Note: the PDK is modified. The flow below ran on IHP SG13G2 with a modified .lib file, in which the cells' delays, pin capacitances and power were randomly rescaled. The results are therefore not those of the original IHP SG13G2. The other PDK files (.lef, .gds, wire RC) are unchanged.

### src/rtl/mips_core_pkg.sv
// Shared arbiter types and constants for the memory-side egress arbiter.
// Optional round-robin arbitration is enabled with the ARB_ROUND_ROBIN_EN macro.
package mips_core_pkg;

  localparam int unsigned ARB_MAX_BEATS = 8;

  typedef enum logic {
    ARB_IDLE,
    ARB_LOCKED
  } arb_state_t;

  // Grant id width; at least one bit so a single-master build still has a port.
  function automatic int unsigned arb_idw(input int unsigned count);
    return (count > 1) ? $clog2(count) : 1;
  endfunction

endpackage

### src/rtl/rr_burst_arbiter_if.sv
// Bundle of the per-master request side and the registered egress channel.
// slave: the arbiter's view; master: the view of whoever drives masters and sinks beats.
interface rr_burst_arbiter_if
  import mips_core_pkg::*;
#(
  parameter int unsigned COUNT = 2,
  parameter int unsigned WIDTH = 32
);

  localparam int unsigned IDW = arb_idw(COUNT);

  logic                        ready;
  logic                        valid;
  logic [WIDTH-1:0]            payload;
  logic                        last;
  logic [IDW-1:0]              grant_id;
  logic                        err_overrun;
  logic [COUNT-1:0]            entity_ready;
  logic [COUNT-1:0]            entity_valid;
  logic [COUNT-1:0]            entity_last;
  logic [COUNT-1:0][WIDTH-1:0] entity_payload;

  modport slave (
    input  ready, entity_valid, entity_last, entity_payload,
    output valid, payload, last, grant_id, err_overrun, entity_ready
  );

  modport master (
    output ready, entity_valid, entity_last, entity_payload,
    input  valid, payload, last, grant_id, err_overrun, entity_ready
  );

endinterface

### src/rtl/rr_pick.sv
// Combinational round-robin picker: first request at or above ptr, wrapping to 0.
module rr_pick
  import mips_core_pkg::*;
#(
  parameter int unsigned COUNT = 2,
  localparam int unsigned IDW = arb_idw(COUNT)
) (
  input  logic [COUNT-1:0] req,
  input  logic [IDW-1:0]   ptr,
  output logic             gnt_valid,
  output logic [IDW-1:0]   gnt_id
);

  int unsigned idx;

  // Scan COUNT positions starting at ptr; the first hit wins.
  always_comb begin
    gnt_valid = 1'b0;
    gnt_id    = '0;
    idx       = 0;
    for (int unsigned i = 0; i < COUNT; i++) begin
      idx = (32'(ptr) + i) % COUNT;
      if (!gnt_valid && req[idx]) begin
        gnt_valid = 1'b1;
        gnt_id    = IDW'(idx);
      end
    end
  end

endmodule

### src/rtl/rr_burst_arbiter.sv
// Egress arbiter: merges COUNT valid/ready masters onto one registered channel.
// Grant is locked from the first beat of a burst until its last beat is accepted.
// Define ARB_ROUND_ROBIN_EN for round-robin; otherwise lowest index wins in idle.
module rr_burst_arbiter
  import mips_core_pkg::*;
#(
  parameter int unsigned COUNT     = 2,
  parameter int unsigned WIDTH     = 32,
  parameter int unsigned MAX_BEATS = ARB_MAX_BEATS
) (
  input logic               clk,
  input logic               rst_n,
  rr_burst_arbiter_if.slave bus
);

  localparam int unsigned IDW = arb_idw(COUNT);
  localparam int unsigned CW  = $clog2(MAX_BEATS + 1);

  arb_state_t       state_q, state_d;
  logic [IDW-1:0]   lock_id_q, lock_id_d;
  logic [CW-1:0]    beat_cnt_q, beat_cnt_d;
  logic             err_q, err_d;
  logic             valid_q, last_q;
  logic [WIDTH-1:0] payload_q;
  logic [IDW-1:0]   grant_id_q;

  logic             adv, accept, beat_last;
  logic             pick_valid, gnt_valid;
  logic [IDW-1:0]   pick_id, gnt_id;

`ifdef ARB_ROUND_ROBIN_EN
  logic [IDW-1:0] ptr_q;

  rr_pick #(.COUNT(COUNT)) u_pick (
    .req       (bus.entity_valid),
    .ptr       (ptr_q),
    .gnt_valid (pick_valid),
    .gnt_id    (pick_id)
  );

  // Pointer moves past the master whose burst just ended.
  always_ff @(posedge clk) begin
    if (!rst_n) begin
      ptr_q <= '0;
    end else if (accept && beat_last) begin
      ptr_q <= (gnt_id == IDW'(COUNT - 1)) ? '0 : gnt_id + 1'b1;
    end
  end
`else
  // Fixed priority: lowest valid index wins.
  always_comb begin
    pick_valid = 1'b0;
    pick_id    = '0;
    for (int unsigned i = 0; i < COUNT; i++) begin
      if (!pick_valid && bus.entity_valid[i]) begin
        pick_valid = 1'b1;
        pick_id    = IDW'(i);
      end
    end
  end
`endif

  // While locked only the lock owner is eligible, even if it is not valid.
  always_comb begin
    gnt_valid = pick_valid;
    gnt_id    = pick_id;
    if (state_q == ARB_LOCKED) begin
      gnt_id    = lock_id_q;
      gnt_valid = bus.entity_valid[lock_id_q];
    end
  end

  assign adv       = bus.ready || !valid_q;
  assign accept    = rst_n && adv && gnt_valid;
  assign beat_last = bus.entity_last[gnt_id];

  // Ready only to the granted master; nothing is accepted while in reset.
  always_comb begin
    bus.entity_ready = '0;
    for (int unsigned i = 0; i < COUNT; i++) begin
      if (IDW'(i) == gnt_id && (gnt_valid || state_q == ARB_LOCKED)) begin
        bus.entity_ready[i] = adv && rst_n;
      end
    end
  end

  // Burst lock FSM with saturating beat counter and sticky overrun flag.
  always_comb begin
    state_d    = state_q;
    lock_id_d  = lock_id_q;
    beat_cnt_d = beat_cnt_q;
    err_d      = err_q;
    case (state_q)
      ARB_IDLE: begin
        if (accept && !beat_last) begin
          state_d    = ARB_LOCKED;
          lock_id_d  = gnt_id;
          beat_cnt_d = CW'(1);
        end
      end
      ARB_LOCKED: begin
        if (accept) begin
          if (beat_last) begin
            state_d    = ARB_IDLE;
            beat_cnt_d = '0;
          end else if (beat_cnt_q >= CW'(MAX_BEATS)) begin
            err_d = 1'b1;
          end else begin
            beat_cnt_d = beat_cnt_q + 1'b1;
          end
        end
      end
      default: state_d = ARB_IDLE;
    endcase
  end

  // FSM state registers.
  always_ff @(posedge clk) begin
    if (!rst_n) begin
      state_q    <= ARB_IDLE;
      lock_id_q  <= '0;
      beat_cnt_q <= '0;
      err_q      <= 1'b0;
    end else begin
      state_q    <= state_d;
      lock_id_q  <= lock_id_d;
      beat_cnt_q <= beat_cnt_d;
      err_q      <= err_d;
    end
  end

  // Output stage: loads on acceptance, empties when drained, holds under backpressure.
  always_ff @(posedge clk) begin
    if (!rst_n) begin
      valid_q    <= 1'b0;
      payload_q  <= '0;
      last_q     <= 1'b0;
      grant_id_q <= '0;
    end else if (adv) begin
      valid_q <= accept;
      if (accept) begin
        payload_q  <= bus.entity_payload[gnt_id];
        last_q     <= beat_last;
        grant_id_q <= gnt_id;
      end
    end
  end

  assign bus.valid       = valid_q;
  assign bus.payload     = payload_q;
  assign bus.last        = last_q;
  assign bus.grant_id    = grant_id_q;
  assign bus.err_overrun = err_q;

endmodule

### src/flat_wrapper.sv
// flat-port wrapper written by rule: the top's interface ports become plain ports
module rr_burst_arbiter_flat import mips_core_pkg::*;
#(
  parameter int unsigned COUNT     = 2,
  parameter int unsigned WIDTH     = 32,
  parameter int unsigned MAX_BEATS = ARB_MAX_BEATS
)
  (clk, rst_n, bus_ready, bus_entity_valid, bus_entity_last, bus_entity_payload, bus_valid, bus_payload, bus_last, bus_grant_id, bus_err_overrun, bus_entity_ready);
  rr_burst_arbiter_if #(.COUNT(COUNT), .WIDTH(WIDTH)) bus_i ();
  input logic clk;
  input logic rst_n;
  input wire logic [$bits(bus_i.ready)-1:0] bus_ready;
  input wire logic [$bits(bus_i.entity_valid)-1:0] bus_entity_valid;
  input wire logic [$bits(bus_i.entity_last)-1:0] bus_entity_last;
  input wire logic [$bits(bus_i.entity_payload)-1:0] bus_entity_payload;
  output wire logic [$bits(bus_i.valid)-1:0] bus_valid;
  output wire logic [$bits(bus_i.payload)-1:0] bus_payload;
  output wire logic [$bits(bus_i.last)-1:0] bus_last;
  output wire logic [$bits(bus_i.grant_id)-1:0] bus_grant_id;
  output wire logic [$bits(bus_i.err_overrun)-1:0] bus_err_overrun;
  output wire logic [$bits(bus_i.entity_ready)-1:0] bus_entity_ready;
  assign bus_i.ready = bus_ready;
  assign bus_i.entity_valid = bus_entity_valid;
  assign bus_i.entity_last = bus_entity_last;
  assign bus_i.entity_payload = bus_entity_payload;
  assign bus_valid = bus_i.valid;
  assign bus_payload = bus_i.payload;
  assign bus_last = bus_i.last;
  assign bus_grant_id = bus_i.grant_id;
  assign bus_err_overrun = bus_i.err_overrun;
  assign bus_entity_ready = bus_i.entity_ready;
  rr_burst_arbiter #(.COUNT(COUNT), .WIDTH(WIDTH), .MAX_BEATS(MAX_BEATS)) u_core (.clk(clk), .rst_n(rst_n), .bus(bus_i));
endmodule
### config.mk
export PLATFORM = ihp-sg13g2
export DESIGN_NAME = rr_burst_arbiter_flat
export DESIGN_NICKNAME = d
export VERILOG_FILES = /design/src/rtl/mips_core_pkg.sv /design/src/rtl/rr_burst_arbiter_if.sv /design/src/rtl/rr_pick.sv /design/src/rtl/rr_burst_arbiter.sv /design/src/flat_wrapper.sv
export SDC_FILE = /design/constraint.sdc
export NUM_CORES = 1
export LEC_CHECK = 0
export ABC_CLOCK_PERIOD_IN_PS = 4500
export BUFFER_PORTS_ARGS = -buffer_cell sg13g2_buf_4
export CELL_PAD_IN_SITES_DETAIL_PLACEMENT = 0
export CELL_PAD_IN_SITES_GLOBAL_PLACEMENT = 2
export CORE_MARGIN = 20
export CORE_UTILIZATION = 33
export CTS_BUF_LIST = sg13g2_buf_16
export DETAILED_ROUTE_END_ITERATION = 6
export GPL_TIMING_DRIVEN = 0
export LIB_FILES = /design/modified/sg13g2_stdcell_typ_1p20V_25C.lib
export PLACE_DENSITY_LB_ADDON = 0.1
export SYNTH_ARGS = -nofsm -noshare
export SYNTH_HDL_FRONTEND = slang
export SYNTH_SLANG_ARGS = --single-unit
### constraint.sdc
create_clock -name clk -period 4.5 [get_ports clk]
set_clock_uncertainty 0.15 [all_clocks]
set_input_delay 0.9 -clock clk [delete_from_list [all_inputs] [get_ports clk]]
set_output_delay 0.9 -clock clk [all_outputs]
set_load 0.05 [all_outputs]
### ihp-sg13g2_excerpts/config.mk
# Excerpt of ihp-sg13g2/config.mk
# A value set with ?= is a default, which the design's own settings replace.
export DONT_USE_CELLS += \
sg13g2_lgcp_1 \
sg13g2_sighold \
sg13g2_slgcp_1 \
sg13g2_dfrbp_2
export MIN_ROUTING_LAYER    ?= Metal2
export MAX_ROUTING_LAYER    ?= Metal5
### ihp-sg13g2_excerpts/tech.lef
# Excerpt of ihp-sg13g2/lef/sg13g2_tech.lef
LAYER Metal2
  TYPE ROUTING ;
  DIRECTION VERTICAL ;
  PITCH 0.48 ;
  WIDTH 0.20 ;
END Metal2
LAYER Metal3
  TYPE ROUTING ;
  DIRECTION HORIZONTAL ;
  PITCH 0.42 ;
  WIDTH 0.20 ;
END Metal3
LAYER Metal4
  TYPE ROUTING ;
  DIRECTION VERTICAL ;
  PITCH 0.48 ;
  WIDTH 0.20 ;
END Metal4
LAYER Metal5
  TYPE ROUTING ;
  DIRECTION HORIZONTAL ;
  PITCH 0.42 ;
  WIDTH 0.20 ;
END Metal5
# Excerpt of ihp-sg13g2/lef/sg13g2_stdcell.lef
SITE CoreSite
  CLASS CORE ;
  SIZE 0.48 BY 3.78 ;
END CoreSite
### ihp-sg13g2_excerpts/setRC.tcl
# Excerpt of ihp-sg13g2/setRC.tcl
# kohm/um and pF/um, for estimates until the routed wires are extracted.
set_layer_rc -layer Metal2 -resistance 2.53519E-03 -capacitance 1.69121E-04
set_layer_rc -layer Metal3 -resistance 1.54329E-03 -capacitance 1.82832E-04
set_layer_rc -layer Metal4 -resistance 6.31424E-04 -capacitance 1.66454E-04
set_layer_rc -layer Metal5 -resistance 6.84051E-04 -capacitance 8.57431E-05
set_wire_rc -signal -resistance 2.07259E-03 -capacitance 1.73072E-04
set_wire_rc -clock -resistance 2.48603E-03 -capacitance 1.44812E-04
### ihp-sg13g2_excerpts/modified/cells.lib
/* Modified .lib (not the original IHP SG13G2 values) */
/* An excerpt, not the whole library; the values are the modified ones that the flow read. It holds,
   for a selection of cell families, the type with the most total area after synthesis of run 1.
   Some cells of the worst setup path after layout of run 1 are included. Some of that path's arcs
   have their delay table, with only the index points near the path's slews and loads. The other
   tables are samples, cut to their first index points. Other cells, attributes and tables are
   omitted. */
/* /design/modified/sg13g2_stdcell_typ_1p20V_25C.lib (modified) */
library (sg13g2_stdcell_typ_1p20V_25C) {
  delay_model : table_lookup;
  capacitive_load_unit (1,pf);
  leakage_power_unit : "1pW";
  time_unit : "1ns";
  voltage_unit : "1V";
  input_threshold_pct_fall : 50;
  input_threshold_pct_rise : 50;
  nom_voltage : 1.2;
  output_threshold_pct_fall : 50;
  output_threshold_pct_rise : 50;
  slew_lower_threshold_pct_fall : 20;
  slew_lower_threshold_pct_rise : 20;
  slew_upper_threshold_pct_fall : 80;
  slew_upper_threshold_pct_rise : 80;
  power_lut_template (POWER_7x7ds1) {
    variable_1 : input_transition_time;
    variable_2 : total_output_net_capacitance;
  }
  lu_table_template (TIMING_DELAY_7x7ds1) {
    variable_1 : input_net_transition;
    variable_2 : total_output_net_capacitance;
  }
  power_lut_template (passive_POWER_7x1ds1) {
    variable_1 : input_transition_time;
  }
  cell (sg13g2_a21oi_1) {
    area : 9.072;
    cell_leakage_power : 125.925;
    pin (Y) {
      direction : "output";
      function : "!((A1*A2)+B1)";
      timing () {
        related_pin : "A1";
        timing_sense : negative_unate;
        timing_type : combinational;
        cell_rise (TIMING_DELAY_7x7ds1) {
          index_1 ("0.0186, 0.0966");
          index_2 ("0.001, 0.0234");
          values ( \
            "0.0544158, 0.207295", \
            "0.0842714, 0.244948" \
          );
        }
      }
    }
    pin (A1) {
      direction : "input";
      capacitance : 0.00298378;
    }
    pin (A2) {
      direction : "input";
      capacitance : 0.003019;
    }
    pin (B1) {
      direction : "input";
      capacitance : 0.00284951;
    }
  }
  cell (sg13g2_and2_1) {
    area : 9.072;
    cell_leakage_power : 181.645;
    pin (X) {
      direction : "output";
      function : "(A*B)";
      timing () {
        related_pin : "A";
        timing_sense : positive_unate;
        timing_type : combinational;
        cell_rise (TIMING_DELAY_7x7ds1) {
          index_1 ("0.0186, 0.0966");
          index_2 ("0.001, 0.0234");
          values ( \
            "0.0543639, 0.110767", \
            "0.0807595, 0.137961" \
          );
        }
      }
    }
    pin (A) {
      direction : "input";
      capacitance : 0.00259341;
    }
    pin (B) {
      direction : "input";
      capacitance : 0.00258684;
    }
  }
  cell (sg13g2_buf_1) {
    area : 7.2576;
    cell_leakage_power : 147.825;
    pin (X) {
      direction : "output";
      function : "A";
      timing () {
        related_pin : "A";
        timing_sense : positive_unate;
        timing_type : combinational;
        cell_rise (TIMING_DELAY_7x7ds1) {
          index_1 ("0.0186, 0.0966");
          index_2 ("0.039, 0.0648");
          values ( \
            "0.176369, 0.256209", \
            "0.214091, 0.293806" \
          );
        }
      }
    }
    pin (A) {
      direction : "input";
      capacitance : 0.00210495;
    }
  }
  cell (sg13g2_buf_4) {
    area : 14.5152;
    pin (X) {
      direction : "output";
      function : "A";
      timing () {
        related_pin : "A";
        timing_sense : positive_unate;
        timing_type : combinational;
        cell_rise (TIMING_DELAY_7x7ds1) {
          index_1 ("0.0186, 0.0966, 0.174");
          index_2 ("0.001, 0.0936");
          values ( \
            "0.0786576, 0.162584", \
            "0.124944, 0.210183", \
            "0.157697, 0.245681" \
          );
        }
      }
    }
    pin (A) {
      direction : "input";
      capacitance : 0.003443;
    }
  }
  cell (sg13g2_dfrbpq_1) {
    area : 48.9888;
    cell_leakage_power : 551.357;
    pin (Q) {
      direction : "output";
      function : "IQ";
      timing () {
        related_pin : "CLK";
        timing_sense : non_unate;
        timing_type : rising_edge;
        cell_rise (TIMING_DELAY_7x7ds1) {
          index_1 ("0.0186, 0.0966");
          index_2 ("0.001, 0.0234");
          values ( \
            "0.17038, 0.241496", \
            "0.211332, 0.283075" \
          );
        }
      }
    }
    pin (CLK) {
      direction : "input";
      capacitance : 0.00204956;
      internal_power () {
        rise_power (passive_POWER_7x1ds1) {
          index_1 ("0.0186, 0.0966");
          values ( \
            "0.0219831, 0.0212144" \
          );
        }
      }
    }
    pin (D) {
      direction : "input";
      capacitance : 0.00105052;
    }
    pin (RESET_B) {
      direction : "input";
      capacitance : 0.00376413;
    }
    ff (IQ,IQN) {
      clear : "RESET_B'";
      clocked_on : "CLK";
      next_state : "D";
    }
  }
  cell (sg13g2_inv_1) {
    area : 5.4432;
    cell_leakage_power : 56.7029;
    pin (Y) {
      direction : "output";
      function : "!(A)";
      timing () {
        related_pin : "A";
        timing_sense : negative_unate;
        timing_type : combinational;
        cell_rise (TIMING_DELAY_7x7ds1) {
          index_1 ("0.0186, 0.0966");
          index_2 ("0.001, 0.0234");
          values ( \
            "0.0296132, 0.122252", \
            "0.0573601, 0.183426" \
          );
        }
      }
    }
    pin (A) {
      direction : "input";
      capacitance : 0.00298215;
    }
  }
  cell (sg13g2_mux2_1) {
    area : 18.144;
    cell_leakage_power : 209.388;
    pin (X) {
      direction : "output";
      function : "(!S*A0)+(S*A1)";
      timing () {
        related_pin : "A0";
        timing_sense : positive_unate;
        timing_type : combinational;
        cell_rise (TIMING_DELAY_7x7ds1) {
          index_1 ("0.0186, 0.0966");
          index_2 ("0.001, 0.0234, 0.039");
          values ( \
            "0.0816506, 0.154637, 0.200513", \
            "0.118354, 0.191684, 0.23766" \
          );
        }
      }
      internal_power () {
        related_pin : "S";
        rise_power (POWER_7x7ds1) {
          index_1 ("0.0186, 0.0966, 0.174");
          index_2 ("0.001, 0.0234");
          values ( \
            "0.00980291, 0.010214", \
            "0.00970426, 0.0100945", \
            "0.00967057, 0.00998431" \
          );
        }
      }
    }
    pin (A0) {
      direction : "input";
      capacitance : 0.00247469;
    }
    pin (A1) {
      direction : "input";
      capacitance : 0.0025673;
    }
    pin (S) {
      direction : "input";
      capacitance : 0.00449478;
    }
  }
  cell (sg13g2_nand2_1) {
    area : 7.2576;
    cell_leakage_power : 92.62;
    pin (Y) {
      direction : "output";
      function : "!(A*B)";
    }
    pin (A) {
      direction : "input";
      capacitance : 0.00207787;
    }
    pin (B) {
      direction : "input";
      capacitance : 0.00214425;
    }
  }
  cell (sg13g2_nand2b_1) {
    area : 9.072;
    pin (Y) {
      direction : "output";
      function : "!(!A_N*B)";
      timing () {
        related_pin : "A_N";
        timing_sense : positive_unate;
        timing_type : combinational;
        cell_fall (TIMING_DELAY_7x7ds1) {
          index_1 ("0.0186, 0.0966");
          index_2 ("0.001, 0.0234, 0.039");
          values ( \
            "0.0852044, 0.215813, 0.30296", \
            "0.129007, 0.260422, 0.347779" \
          );
        }
      }
    }
    pin (A_N) {
      direction : "input";
      capacitance : 0.00161437;
    }
    pin (B) {
      direction : "input";
      capacitance : 0.00217827;
    }
  }
  cell (sg13g2_nor2_1) {
    area : 7.2576;
    cell_leakage_power : 97.8497;
    pin (Y) {
      direction : "output";
      function : "!(A+B)";
    }
    pin (A) {
      direction : "input";
      capacitance : 0.00249336;
    }
    pin (B) {
      direction : "input";
      capacitance : 0.00239363;
    }
  }
  cell (sg13g2_nor2b_1) {
    area : 9.072;
    pin (Y) {
      direction : "output";
      function : "!(A+!B_N)";
      timing () {
        related_pin : "B_N";
        timing_sense : positive_unate;
        timing_type : combinational;
        cell_rise (TIMING_DELAY_7x7ds1) {
          index_1 ("0.174, 0.3294, 0.6408");
          index_2 ("0.001, 0.0234");
          values ( \
            "0.11556, 0.235441", \
            "0.143471, 0.264076", \
            "0.181707, 0.305151" \
          );
        }
      }
    }
    pin (A) {
      direction : "input";
      capacitance : 0.00239725;
    }
    pin (B_N) {
      direction : "input";
      capacitance : 0.00185806;
    }
  }
  cell (sg13g2_o21ai_1) {
    area : 9.072;
    cell_leakage_power : 106.378;
    pin (Y) {
      direction : "output";
      function : "!((A1+A2)*B1)";
      timing () {
        related_pin : "A2";
        timing_sense : negative_unate;
        timing_type : combinational;
        cell_rise (TIMING_DELAY_7x7ds1) {
          index_1 ("0.0966, 0.174");
          index_2 ("0.001, 0.0234");
          values ( \
            "0.103719, 0.297351", \
            "0.12808, 0.338418" \
          );
        }
      }
      internal_power () {
        related_pin : "B1";
        rise_power (POWER_7x7ds1) {
          index_1 ("0.0186, 0.0966");
          index_2 ("0.001, 0.0234");
          values ( \
            "0.00214041, 0.00278949", \
            "0.00194658, 0.00249118" \
          );
        }
      }
    }
    pin (A1) {
      direction : "input";
      capacitance : 0.00293325;
    }
    pin (A2) {
      direction : "input";
      capacitance : 0.00290632;
    }
    pin (B1) {
      direction : "input";
      capacitance : 0.00279238;
    }
  }
  cell (sg13g2_or2_1) {
    area : 9.072;
    cell_leakage_power : 82.7244;
    pin (X) {
      direction : "output";
      function : "(A+B)";
      timing () {
        related_pin : "A";
        timing_sense : positive_unate;
        timing_type : combinational;
        cell_rise (TIMING_DELAY_7x7ds1) {
          index_1 ("0.0186, 0.0966");
          index_2 ("0.001, 0.0234, 0.039");
          values ( \
            "0.0620034, 0.134575, 0.182351", \
            "0.102883, 0.176031, 0.223865" \
          );
        }
      }
    }
    pin (A) {
      direction : "input";
      capacitance : 0.00185156;
    }
    pin (B) {
      direction : "input";
      capacitance : 0.00172284;
    }
  }
  cell (sg13g2_tiehi) {
    area : 7.2576;
    cell_leakage_power : 45.8722;
    pin (L_HI) {
      direction : "output";
      function : "1";
    }
  }
}
The following results are with the modified .lib, not the original.
Cells and area after synthesis of run 1, for the excerpt's cell types
{"cell_type": "dfrbpq_1", "count": 42, "total_area_um2": 2057.5}
{"cell_type": "mux2_1", "count": 39, "total_area_um2": 707.6}
{"cell_type": "o21ai_1", "count": 38, "total_area_um2": 344.7}
{"cell_type": "a21oi_1", "count": 37, "total_area_um2": 335.7}
{"cell_type": "nand2_1", "count": 41, "total_area_um2": 297.6}
{"cell_type": "buf_1", "count": 13, "total_area_um2": 94.3}
{"cell_type": "nand2b_1", "count": 5, "total_area_um2": 45.4}
{"cell_type": "nor2_1", "count": 6, "total_area_um2": 43.5}
{"cell_type": "buf_4", "count": 2, "total_area_um2": 29.0}
{"cell_type": "nor2b_1", "count": 3, "total_area_um2": 27.2}
{"cell_type": "inv_1", "count": 4, "total_area_um2": 21.8}
{"cell_type": "and2_1", "count": 2, "total_area_um2": 18.1}
{"cell_type": "or2_1", "count": 1, "total_area_um2": 9.1}
{"cell_type": "tiehi", "count": 1, "total_area_um2": 7.3}
{"cell_type": "types not in the excerpt (9)", "count": 16, "total_area_um2": 214.1}
{"cell_type": "total", "count": 250, "total_area_um2": 4253.0}

Cell delays on the worst setup path of the routed design of run 1
Extracted parasitics: loads include the wires, and delays are computed at the effective capacitance, not at the whole load.
{"block": "layout_launch", "path_kind": "input port to output port", "port_arrival_ns": 0.9000}
{"cell_type": "buf_4", "arc": "A->X", "edges": "fall->fall", "wire_delay_in_ns": 0.0001, "in_slew_ns": 0.0001, "fanout": 4, "load_pF": 0.0119, "arc_delay_ns": 0.0678}
{"cell_type": "nand2b_1", "arc": "A_N->Y", "edges": "fall->fall", "wire_delay_in_ns": 0.0001, "in_slew_ns": 0.0258, "fanout": 3, "load_pF": 0.0156, "arc_delay_ns": 0.1746}
{"cell_type": "o21ai_1", "arc": "A2->Y", "edges": "fall->rise", "wire_delay_in_ns": 0.0003, "in_slew_ns": 0.1370, "fanout": 1, "load_pF": 0.0045, "arc_delay_ns": 0.1477}
{"cell_type": "buf_4", "arc": "A->X", "edges": "rise->rise", "wire_delay_in_ns": 0.0000, "in_slew_ns": 0.1149, "fanout": 8, "load_pF": 0.0770, "arc_delay_ns": 0.2021}
{"cell_type": "buf_8", "arc": "A->X", "edges": "rise->rise", "wire_delay_in_ns": 0.0009, "in_slew_ns": 0.1030, "fanout": 3, "load_pF": 0.0195, "arc_delay_ns": 0.1144}
{"cell_type": "buf_1", "arc": "A->X", "edges": "rise->rise", "wire_delay_in_ns": 0.0002, "in_slew_ns": 0.0298, "fanout": 8, "load_pF": 0.0463, "arc_delay_ns": 0.2040}
{"cell_type": "nor2b_1", "arc": "B_N->Y", "edges": "rise->rise", "wire_delay_in_ns": 0.0006, "in_slew_ns": 0.2146, "fanout": 1, "load_pF": 0.0042, "arc_delay_ns": 0.1398}
{"cell_type": "buf_4", "arc": "A->X", "edges": "rise->rise", "wire_delay_in_ns": 0.0000, "in_slew_ns": 0.0663, "fanout": 1, "load_pF": 0.0538, "arc_delay_ns": 0.1545}
{"block": "layout_path_end", "t_arrival_ns": 2.1084, "required_ns": 3.4500, "path_slack_ns": 1.3416}

The following results are with the modified .lib, not the original.
==> metrics.log, run 1 <==
INFO  metric ctsLongestPathBuffers = 2
INFO  metric grt_pass1_wl = 17.35 mm
INFO  metric report.final.setup_viol = 0
INFO  metric normalized_max_slew_margin = 0.9051
INFO  metric coreArea = 12420 um^2
INFO  metric die_w = roughly 150 um
INFO  metric seq_area_frac_synth = 0.4838
INFO  metric timing.critical_path.from = bus_entity_valid[0]
INFO  metric ys_warn_count = 1
INFO  metric cell_area_after_layout = 6697 um^2
INFO  metric outcome = finished clean
INFO  metric r2r_end = u_core.bus.payload[26]
INFO  metric cp-start-kind = primary input
INFO  metric utilization = 0.5393
INFO  metric number_of_detailed_routing_iterations_run_before_antenna_repair = 4
INFO  metric yosys_most_used_dff = sg13g2_dfrbpq_1
INFO  metric swShare = 0.1132
INFO  metric ys_ff_latch = 42
INFO  metric postPlaceCellArea = approximately 6300 um^2
INFO  metric floorplan.initialDensity = 0.3425
INFO  metric synth.most_common_cell = sg13g2_dfrbpq_1
INFO  metric worst_r2r_startpoint = u_core.lock_id_q
INFO  metric detail_route.vias_per_cell = a little over 5
INFO  metric endpoint = bus_entity_ready[1]
INFO  metric cts-resized-gates = 0
INFO  metric rsz0062_at_grt = no
INFO  metric timing.critical_path.required = roughly 3.5 ns
INFO  metric nets = 500
INFO  metric synth_largest_type_area_fraction = 0.4838
INFO  metric gpl.final_weighted_congestion = between 0.5 and 0.6
INFO  metric clkTransAtPathRegs = about 0.020 ns
INFO  metric detail_route.wl_per_cell = between 20 and 30 um
INFO  metric grt_use_total = 0.06691
INFO  metric cts_tree = built
INFO  metric wl = about 11 mm
INFO  metric r2r_cells = 8
INFO  metric timing_hold_violations_final = 0
INFO  metric fin_total_pwr = 0.001849 W
INFO  metric critPathCaptureType = output pin
INFO  metric number_of_buffers_added_by_the_clock_tree_synthesis_step = 9
INFO  metric dr.first_iter.drc_count = 53
INFO  metric antenna_violations_before_repair = 0
INFO  metric netlist_top_cells_area = sg13g2_dfrbpq_1, sg13g2_mux2_1, sg13g2_o21ai_1
INFO  metric crit_type = in -> out
INFO  metric cellPowerDensity = about 280 nW/um^2
INFO  metric rrSetupSlack = 2.71 ns
INFO  metric synth_largest_area_cell = sg13g2_dfrbpq_1
INFO  metric hold_path.class = reg -> reg
INFO  metric comb_power_share = 0.118
INFO  metric io_buffer_count = ~110
INFO  metric syn-cell-area = 4253 um^2
INFO  metric timing.setup.tns = 0 ns
INFO  metric fmaxAchievable = 0.3166 GHz
INFO  metric floorplan.die_area = 23570 um^2
INFO  metric grt_remaining_overflow = 0
INFO  metric syn-instance-count = 250
INFO  metric netlist-cell-type-count = 23
INFO  metric grt_start_max_net_pins = 9
INFO  metric min_period = around 3.2 ns
INFO  metric final.hold.worst_slack = roughly 0.17 ns
INFO  metric cell_internal_pwr = 0.001639 W
INFO  metric vias = about 2200
INFO  metric ir_drop = roughly 4 mV
INFO  metric static-leakage-power = about 360 nW
INFO  metric fanout_violations = 0
INFO  metric source_to_sink_clock_delay_at_the_later_pin_of_the_worst_skew_pair = about 0.18 ns
INFO  metric drv_cap = 0
INFO  metric final-max-slew-violation-count = 0
INFO  metric seqPwrFrac = 0.579
INFO  metric postCtsSetupRepairBufs = 0
INFO  metric insertedDiodeCount = 0
INFO  metric taps = 0
INFO  metric route.detailed.drc = 0
INFO  metric rows = 29
INFO  metric power_switching = roughly 0.00021 W
INFO  metric synth.cells.most_frequent = sg13g2_dfrbpq_1, sg13g2_nand2_1, sg13g2_mux2_1
INFO  metric p_clk_frac = 0.303
INFO  metric cts_root_buffer = sg13g2_buf_16
INFO  metric worstMarginPinSlew = between 0.2 and 0.25 ns
INFO  metric drive_above_1_share = 0.2933
INFO  metric cts_hold_repair.buffers = 0
INFO  metric post-dp-hpwl = ~9 mm
INFO  metric final.period_utilization = 0.7019
INFO  metric io_pins = 109
INFO  metric clkSinkCount = 42
INFO  metric path_max_fanout = 8
INFO  metric worstPathArrival = 2.11 ns
INFO  metric flow.area_growth_from_synthesis = 57.47%
INFO  metric chipHeight = about 150 um
INFO  metric cts_max_level = 3
INFO  metric hold_path_startpoint = u_core.bus.err_overrun
INFO  metric remaining_antenna_violation_count = 0
INFO  metric via_count_of_the_first_global_routing_pass = approximately 2500
INFO  metric syn_area_per_cell = roughly 17 um^2
placed cells by master (no fill, tap or decap), types with 5 or more instances in the layout:
cell type / instances
sg13g2_o21ai_1: 38
sg13g2_mux2_1: 39
sg13g2_dfrbpq_1: 42
sg13g2_tiehi: 42
sg13g2_buf_4: 110
sg13g2_buf_1: 32
sg13g2_buf_16: 9
sg13g2_nand2_1: 41
sg13g2_nand2b_1: 5
sg13g2_nor2_1: 6
sg13g2_inv_1: 10
sg13g2_a21oi_1: 37
worst max-delay path, cell delays in order:
cell,delay (ns)
sg13g2_buf_4,0.07
sg13g2_nand2b_1,0.17
sg13g2_o21ai_1,0.15
sg13g2_buf_4,0.20
sg13g2_buf_8,0.11
sg13g2_buf_1,0.20
sg13g2_nor2b_1,0.14
sg13g2_buf_4,0.15
power groups by stage:
stage	clock, W	combinational (W)	sequential [W]
3_3_place_gp	0	0.000213	0.00108
3_5_place_dp	0	0.000220	0.00108
6_report	0.000560	0.000218	0.00107
4_1_cts	0.000567	0.000221	0.00107
2_1_floorplan	0	0.0000763	0.00111
5_1_grt	0.000582	0.000234	0.00107
metrics by stage:
step	std cells	setup slack, ns
2_1_floorplan	291	1.679
3_3_place_gp	399	1.562
3_5_place_dp	418	1.313
4_1_cts	433	1.310
5_1_grt	433	1.188
6_report	433	1.342
routing by layer:
| metal | routed length [um] | global-route usage | vias to the layer above |
|---|---|---|---|
| Metal1 | - | - | 1228 |
| Metal2 | 5971 | 0.1693 | 954 |
| Metal3 | 5062 | 0.1059 | 22 |
| Metal4 | 181 | 0 | 0 |
| Metal5 | 0 | 0 | - |
flip-flops by register name (all words and copies together) (netlist names):
register,cells
u_core.bus.payload,32
u_core.beat_cnt_q,4
u_core.bus.err_overrun,1
u_core.bus.grant_id,1
u_core.bus.last,1
u_core.bus.valid,1
u_core.lock_id_q,1
u_core.state_q,1
cell type report:
| class | count | area, um^2 |
|---|---|---|
| Fill cell | 734 | 5721 |
| Sequential cell | 42 | 2058 |
| Multi-Input combinational cell | 182 | 1947 |
| Timing Repair Buffer | 127 | 1706 |
| Clock buffer | 9 | 408.2 |
| Tie cell | 42 | 304.8 |
| Buffer | 20 | 212.3 |
| Clock inverter | 6 | 32.66 |
| Inverter | 5 | 29.03 |
how the worst min path moves through the flow:
| stage | endpoint | cells past startpoint |
|---|---|---|
| 2_1_floorplan | u_core.beat_cnt_q[1] | 2 |
| 3_3_place_gp | u_core.bus.err_overrun | 2 |
| 3_5_place_dp | u_core.bus.err_overrun | 2 |
| 4_1_cts | u_core.bus.err_overrun | 2 |
| 5_1_grt | u_core.bus.err_overrun | 2 |
| 6_report | u_core.bus.err_overrun | 2 |
logic make-up after synthesis:
logic type / count (synthesis) / share of synthesized area
simple gates: 67 / 0.1280
other cells: 1 / 0.001706
buf+inv: 25 / 0.05674
mux: 39 / 0.1664
flops: 42 / 0.4838
compound gates: 76 / 0.1634
Note: power is estimated with default switching activity, not from simulation.
==> run 2, diff against run 1 <==
--- a/config.mk
+++ b/config.mk
@@ -5,12 +5,12 @@
 export SDC_FILE = /design/constraint.sdc
 export NUM_CORES = 1
 export LEC_CHECK = 0
-export ABC_CLOCK_PERIOD_IN_PS = 4500
+export ABC_CLOCK_PERIOD_IN_PS = 3250
 export BUFFER_PORTS_ARGS = -buffer_cell sg13g2_buf_4
 export CELL_PAD_IN_SITES_DETAIL_PLACEMENT = 0
 export CELL_PAD_IN_SITES_GLOBAL_PLACEMENT = 2
 export CORE_MARGIN = 20
-export CORE_UTILIZATION = 33
+export CORE_UTILIZATION = 31
 export CTS_BUF_LIST = sg13g2_buf_16
 export DETAILED_ROUTE_END_ITERATION = 6
 export GPL_TIMING_DRIVEN = 0
==> constraint.sdc (replaced) <==
create_clock -name clk -period 3.25 [get_ports clk]
set_clock_uncertainty 0.15 [all_clocks]
set_input_delay 0.65 -clock clk [delete_from_list [all_inputs] [get_ports clk]]
set_output_delay 0.65 -clock clk [all_outputs]
set_load 0.05 [all_outputs]
The following results are with the modified .lib, not the original.
==> metrics.log, run 2 (synthesis gave the netlist of run 1 again) <==
INFO  metric outcome = finished clean
INFO  metric timing.setup.tns = 0 ns (unchanged)
INFO  metric cts_hold_repair.buffers = 0 (unchanged)
INFO  metric placement.setup.worst_slack = 0.5677 ns (-0.7453 ns)
INFO  metric rsz0062_at_grt = no
INFO  metric cp-start-kind = primary input
INFO  metric remaining_antenna_violation_count = 0 (unchanged)
INFO  metric grt_use_total = 0.06452 (-0.002392)
INFO  metric grt_remaining_overflow = 0 (unchanged)
INFO  metric rows = 30 (+3.4%)
INFO  metric final_critical_path_setup_slack = 0.5883 ns (-0.7533 ns)
INFO  metric number_of_detailed_routing_iterations_run_before_antenna_repair = 4 (unchanged)
INFO  metric min_period = 2.662 ns
INFO  metric floorplan.die_area = 24690 um^2 (+4.8%)
INFO  metric post-dp-hpwl = 9.371 mm (+1.4%)
INFO  metric detail_route.wl_per_cell = 26.13 um (+0.87%)
INFO  metric dr.first_iter.drc_count = 107 (+100%)
INFO  metric grt_start_max_net_pins = 9 (unchanged)
INFO  metric nets = 500 (unchanged)
INFO  metric most_frequent_cells_in_the_layout = sg13g2_buf_4, sg13g2_dfrbpq_1, sg13g2_tiehi
INFO  metric grt_pass1_wl = 17.28 mm (-0.41%)
INFO  metric taps = 0 (unchanged)
INFO  metric clkTransAtPathRegs = 0.02 ns (about the same)
INFO  metric commonest_non_fill_non_tap_cell_in_the_layout = sg13g2_buf_4
INFO  metric ir_drop = 4.928 mV (+23%)
INFO  metric cts_max_level = 3 (unchanged)
INFO  metric detail_route.vias_per_cell = 5.159 (+1.4%)
INFO  metric io_buffer_count = 108 (unchanged)
INFO  metric path_max_fanout = 8 (unchanged)
INFO  metric chipHeight = 157.1 um (+2.3%)
INFO  metric timing.critical_path.required = 2.45 ns (-1.00 ns)
INFO  metric crit_type = in -> out
INFO  metric finished_layout_cells = 433 (unchanged)
INFO  metric normalized_max_slew_margin = 0.9005 (-0.004596)
INFO  metric static-leakage-power = 403.6 nW (+11%)
INFO  metric insertedDiodeCount = 0 (unchanged)
INFO  metric cell_area_after_layout = 6697 um^2 (unchanged)
INFO  metric flow.area_growth_from_synthesis = 57.47% (unchanged)
INFO  metric route.detailed.drc = 0 (unchanged)
INFO  metric clkSinkCount = 42 (unchanged)
INFO  metric fanout_violations = 0 (unchanged)
INFO  metric vias = 2234 (+1.4%)
INFO  metric antenna_violations_before_repair = 0 (unchanged)
INFO  metric worstMarginPinSlew = 0.2495 ns (+0.01152 ns)
INFO  metric fmaxAchievable = between 0.3 and 0.4 GHz
INFO  metric die_w = 157.1 um (+2.3%)
INFO  metric gpl.final_weighted_congestion = 0.5567 (-2.0%)
INFO  metric hold_path.class = reg -> reg
INFO  metric critPathCaptureType = output pin
INFO  metric final-max-slew-violation-count = 0 (unchanged)
INFO  metric fillers = 785 (+6.9%)
INFO  metric wl = 11.31 mm (+0.87%)
INFO  metric source_to_sink_clock_delay_at_the_later_pin_of_the_worst_skew_pair = 0.18 ns (about the same)
INFO  metric postCtsSetupRepairBufs = 0 (unchanged)
INFO  metric ctsLongestPathBuffers = 2 (unchanged)
INFO  metric cts-resized-gates = 0 (unchanged)
INFO  metric flip_flop_count_of_the_largest_register_after_layout = 32 (unchanged)
INFO  metric cellPowerDensity = 382.4 nW/um^2 (+39%)
INFO  metric number_of_buffers_added_by_the_clock_tree_synthesis_step = 9 (unchanged)
INFO  metric worstPathArrival = 1.86 ns (-0.25 ns)
INFO  metric final.period_utilization = 0.8190
INFO  metric postPlaceCellArea = 6256 um^2 (unchanged)
INFO  metric coreArea = 13230 um^2 (+6.5%)
INFO  metric cts_root_buffer = sg13g2_buf_16
INFO  metric placedCellCount = 418 (unchanged)
INFO  metric io_pins = 109 (unchanged)
INFO  metric timing_hold_violations_final = 0 (unchanged)
INFO  metric cts_tree = built
INFO  metric drive_above_1_share = 0.2933 (unchanged)
INFO  metric report.final.setup_viol = 0 (unchanged)
INFO  metric floorplan.initialDensity = 0.3215 (-0.02095)
INFO  metric via_count_of_the_first_global_routing_pass = 2492 (-0.99%)
INFO  metric drv_cap = 0 (unchanged)
[run 2: cell counts in the layout (fill, tap and decap cells not counted)]
No cell type changed its count.
[run 2: cell type report]
| class | instances | area, um^2 | share of cell area |
|---|---|---|---|
| inverter | 5 | 29.03 | 0.004335 |
| sequential | 42 | 2058 | 0.3072 |
| timing repair buffer | 127 | 1706 | 0.2547 |
| clock buffer | 9 | 408.2 | 0.06096 |
| tie | 42 | 304.8 | 0.04552 |
| multi-input combinational | 182 | 1947 | 0.2907 |
| buffer | 20 | 212.3 | 0.03170 |
| clock inverter | 6 | 32.66 | 0.004877 |
[run 2: final timing paths]
path | startpoint | end | slack, ns | depth (start not counted)
worst max-delay path | bus_entity_valid[0] | bus_entity_ready[1] | 0.59 | 8
worst min-delay path | u_core.bus.err_overrun | u_core.bus.err_overrun | 0.16 | 2
worst max register to register | u_core.lock_id_q | u_core.bus.payload[26] | 1.46 | 8
worst min register to register | u_core.bus.err_overrun | u_core.bus.err_overrun | 0.16 | 2
[run 2: power breakdown]
group	internal, W	switching, W
clock network	0.000622	0.000154
registers	0.00147	0.0000111
logic	0.000176	0.000126
[run 2: through the flow]
step | hold WS (ns) | total power [W] | util
finish | 0.1603 | 0.002561 | 0.5063
global route | 0.1973 | 0.002614 | 0.5063
CTS | 0.1687 | 0.002574 | 0.5063
detailed placement | 0.1614 | 0.001799 | 0.4730
global placement | 0.1464 | 0.001788 | 0.4626
floorplan | 0.1840 | 0.001644 | -
[run 2: worst max-delay path, stage by stage]
cell and delay (ns):
sg13g2_buf_4 0.07, sg13g2_nand2b_1 0.17, sg13g2_o21ai_1 0.15, sg13g2_buf_4 0.20, sg13g2_buf_8 0.11, sg13g2_buf_1 0.21, sg13g2_nor2b_1 0.15, sg13g2_buf_4 0.16
[run 2: metal layers]
| layer | share of wire | routed length (um) | GRT usage | vias up |
|---|---|---|---|---|
| Metal2 | 0.55 | 6211 | 0.1622 | 982 |
| Metal3 | 0.44 | 5025 | 0.1027 | 24 |
| Metal1 | - | - | - | 1228 |
| Metal5 | 0 | 0 | 0 | - |
| Metal4 | 0.0066 | 75 | 0 | 0 |
==> run 3, diff against run 2 <==
--- a/config.mk
+++ b/config.mk
@@ -5,12 +5,12 @@
 export SDC_FILE = /design/constraint.sdc
 export NUM_CORES = 1
 export LEC_CHECK = 0
-export ABC_CLOCK_PERIOD_IN_PS = 3250
+export ABC_CLOCK_PERIOD_IN_PS = 2150
 export BUFFER_PORTS_ARGS = -buffer_cell sg13g2_buf_4
 export CELL_PAD_IN_SITES_DETAIL_PLACEMENT = 0
 export CELL_PAD_IN_SITES_GLOBAL_PLACEMENT = 2
 export CORE_MARGIN = 20
-export CORE_UTILIZATION = 31
+export CORE_UTILIZATION = 28
 export CTS_BUF_LIST = sg13g2_buf_16
 export DETAILED_ROUTE_END_ITERATION = 6
 export GPL_TIMING_DRIVEN = 0
==> constraint.sdc (replaced) <==
create_clock -name clk -period 2.15 [get_ports clk]
set_clock_uncertainty 0.15 [all_clocks]
set_input_delay 0.43 -clock clk [delete_from_list [all_inputs] [get_ports clk]]
set_output_delay 0.43 -clock clk [all_outputs]
set_load 0.05 [all_outputs]
The following results are with the modified .lib, not the original.
==> metrics.log, run 3 (synthesis gave the netlist of run 1 again) <==
INFO  metric outcome = finished clean
INFO  metric antenna_violations_before_repair = 0 (unchanged)
INFO  metric cp_num_buf_inv = 5 (unchanged)
INFO  metric critPathMostFrequentCell = sg13g2_buf_8
INFO  metric chipHeight = 163.2 um (+3.9%)
INFO  metric grt_start_max_net_pins = 9 (unchanged)
INFO  metric timing.hold.worst_path_depth = 2 (unchanged)
INFO  metric rsz0062_at_grt = no
INFO  metric detail_route.wl_per_cell = 27.06 um (+3.6%)
INFO  metric path_max_fanout = 8 (unchanged)
INFO  metric via_count_of_the_first_global_routing_pass = 2490 (-0.080%)
INFO  metric cts_tree = built
INFO  metric crit_type = in -> out
INFO  metric clkSinkCount = 42 (unchanged)
INFO  metric detail_route.vias_per_cell = 5.139 (-0.40%)
INFO  metric r2r_cells = 8 (unchanged)
INFO  metric grt_remaining_overflow = 0 (unchanged)
INFO  metric clkTransAtPathRegs = 0.02 ns (about the same)
INFO  metric hold_path.class = reg -> reg
INFO  metric fin_total_pwr = 0.003886 W (+52%)
INFO  metric fmaxAchievable = 0.4854 GHz
INFO  metric cp_cell_sequence = buf_4, nand2b_2, o21ai_1, buf_8, buf_8, buf_4, nor2b_1, buf_8
INFO  metric drv_cap = 0 (unchanged)
INFO  metric cts_hold_repair.buffers = 0 (unchanged)
INFO  metric fanout_violations = 0 (unchanged)
INFO  metric coreArea = 14400 um^2 (+8.9%)
INFO  metric commonest_non_fill_non_tap_cell_in_the_layout = sg13g2_buf_4
INFO  metric wl = 11.72 mm (+3.6%)
INFO  metric min_period = slightly above 2 ns
INFO  metric grt_pass1_wl = 17.78 mm (+2.9%)
INFO  metric io_buffer_count = 108 (unchanged)
INFO  metric fillers = 857 (+9.2%)
INFO  metric cts_root_buffer = sg13g2_buf_16
INFO  metric normalized_max_slew_margin = 0.8987 (-0.001827)
INFO  metric worstSetupPathDepth = 8 (unchanged)
INFO  metric rows = 31 (+3.3%)
INFO  metric nets = 500 (unchanged)
INFO  metric gpl.final_weighted_congestion = 0.5438 (-2.3%)
INFO  metric cts_max_level = 3 (unchanged)
INFO  metric flip_flop_count_of_the_largest_register_after_layout = 32 (unchanged)
INFO  metric flow.area_growth_from_synthesis = 58.62%
INFO  metric final-max-slew-violation-count = 0 (unchanged)
INFO  metric io_pins = 109 (unchanged)
INFO  metric final.period_utilization = 0.9581
INFO  metric most_frequent_cells_in_the_layout = sg13g2_buf_4, sg13g2_dfrbpq_1, sg13g2_tiehi
INFO  metric timing.critical_path.required = 1.57 ns (-0.88 ns)
INFO  metric static-leakage-power = 462.8 nW (+15%)
INFO  metric die_w = 163.2 um (+3.9%)
INFO  metric ir_drop = 6.363 mV (+29%)
INFO  metric post-dp-hpwl = 9.651 mm (+3.0%)
INFO  metric remaining_antenna_violation_count = 0 (unchanged)
INFO  metric drive_above_1_share = 0.3048 (+0.01155)
INFO  metric grt_use_total = 0.06139 (-0.003126)
INFO  metric route.detailed.drc = 0 (unchanged)
INFO  metric utilization = 0.4685 (-0.03781)
INFO  metric final.hold.worst_slack = 0.1521 ns (-0.008203 ns)
INFO  metric insertedDiodeCount = 0 (unchanged)
INFO  metric report.final.setup_viol = 0 (unchanged)
INFO  metric multi_input_comb_area = 1958 um^2 (+0.56%)
INFO  metric dr.first_iter.drc_count = 102 (-4.7%)
INFO  metric critPathCaptureType = output pin
INFO  metric timing_hold_violations_final = 0 (unchanged)
INFO  metric worstMarginPinSlew = 0.2541 ns (+0.004582 ns)
INFO  metric sequential_cell_area = 2058 um^2 (unchanged)
INFO  metric taps = 0 (unchanged)
INFO  metric vias = 2225 (-0.40%)
INFO  metric cp-start-kind = primary input
INFO  metric critical-path-top-delay-family = buffers and inverters
INFO  metric floorplan.die_area = 26650 um^2 (+7.9%)
INFO  metric timing.critical_path.slowest_cell_delay = 0.18 ns (-0.03 ns)
INFO  metric floorplan.initialDensity = 0.2954 (-0.02617)
INFO  metric number_of_detailed_routing_iterations_run_before_antenna_repair = 4 (unchanged)
INFO  metric number_of_buffers_added_by_the_clock_tree_synthesis_step = 9 (unchanged)
INFO  metric ctsLongestPathBuffers = 2 (unchanged)
INFO  metric cellPowerDensity = 576.0 nW/um^2 (+51%)
INFO  metric crit_path_top_delay_cell = sg13g2_o21ai_1
INFO  metric source_to_sink_clock_delay_at_the_later_pin_of_the_worst_skew_pair = 0.18 ns (about the same)
INFO  metric worstPathArrival = 1.48 ns (-0.38 ns)
[run 3: cell types whose count changed in the layout (fill, tap and decap cells not counted)]
| cell | before | now |
|---|---|---|
| sg13g2_buf_1 | 32 | 29 |
| sg13g2_a21oi_2 | 0 | 1 |
| sg13g2_buf_8 | 3 | 6 |
| sg13g2_nand2b_2 | 0 | 1 |
| sg13g2_a21oi_1 | 37 | 36 |
| sg13g2_buf_4 | 110 | 108 |
| sg13g2_nand2b_1 | 5 | 4 |
| sg13g2_buf_2 | 2 | 4 |
[run 3: final timing paths]
| kind | from | end | slack, ns |
|---|---|---|---|
| hold reg to reg | u_core.bus.err_overrun | u_core.bus.err_overrun | 0.15 |
| setup reg to reg | u_core.state_q | u_core.bus.payload[12] | 0.39 |
| setup / recovery | bus_entity_valid[0] | bus_entity_ready[1] | 0.09 |
| hold / removal | u_core.bus.err_overrun | u_core.bus.err_overrun | 0.15 |
[run 3: final cells by class]
| cell class | instances | area share |
|---|---|---|
| buffer | 20 | 0.03281 |
| clock buffer | 9 | 0.06052 |
| clock inverter | 6 | 0.004841 |
| inverter | 5 | 0.004303 |
| multi-input combinational | 182 | 0.2902 |
| sequential | 42 | 0.3050 |
| tie | 42 | 0.04519 |
| timing repair buffer | 127 | 0.2571 |
[run 3: stage by stage]
step	setup TNS, ns	instances	area, um^2	setup slack, ns
finish	0	433	6746	0.09001
detailed placement	-0.1535	418	6256	-0.1139
CTS	0	433	6711	0.008585
global route	0	433	6746	0.004727
global placement	0	399	6118	0.1435
floorplan	0	291	4551	0.2691
[run 3: repair_timing]
item | in CTS | in global routing
gates resized for setup | 4 | 5
setup endpoints to repair | 2 | 2
setup buffers | 0 | 0
endpoints found under the hold margin | 0 | 0
pin swaps | 0 | 1
[run 3: where the power goes]
part | internal [W] | switching [W]
clock | 0.000941 | 0.000236
combinational | 0.000274 | 0.000193
sequential | 0.00222 | 0.0000167
total | 0.00344 | 0.000446
[run 3: worst reg2reg max path, stage delays in order (launching register included)]
cell,delay (ns)
sg13g2_dfrbpq_1,0.28
sg13g2_inv_2,0.12
sg13g2_o21ai_1,0.15
sg13g2_buf_4,0.14
sg13g2_buf_1,0.20
sg13g2_buf_1,0.16
sg13g2_buf_1,0.21
sg13g2_o21ai_1,0.11
sg13g2_a21oi_1,0.09
[run 3: routing by layer]
layer / GRT usage / vias up / wire [um]
Metal5: 0 / - / 0
Metal4: 0 / 0 / 48
Metal3: 0.09962 / 14 / 5370
Metal2: 0.1520 / 984 / 6297
Metal1: - / 1227 / -
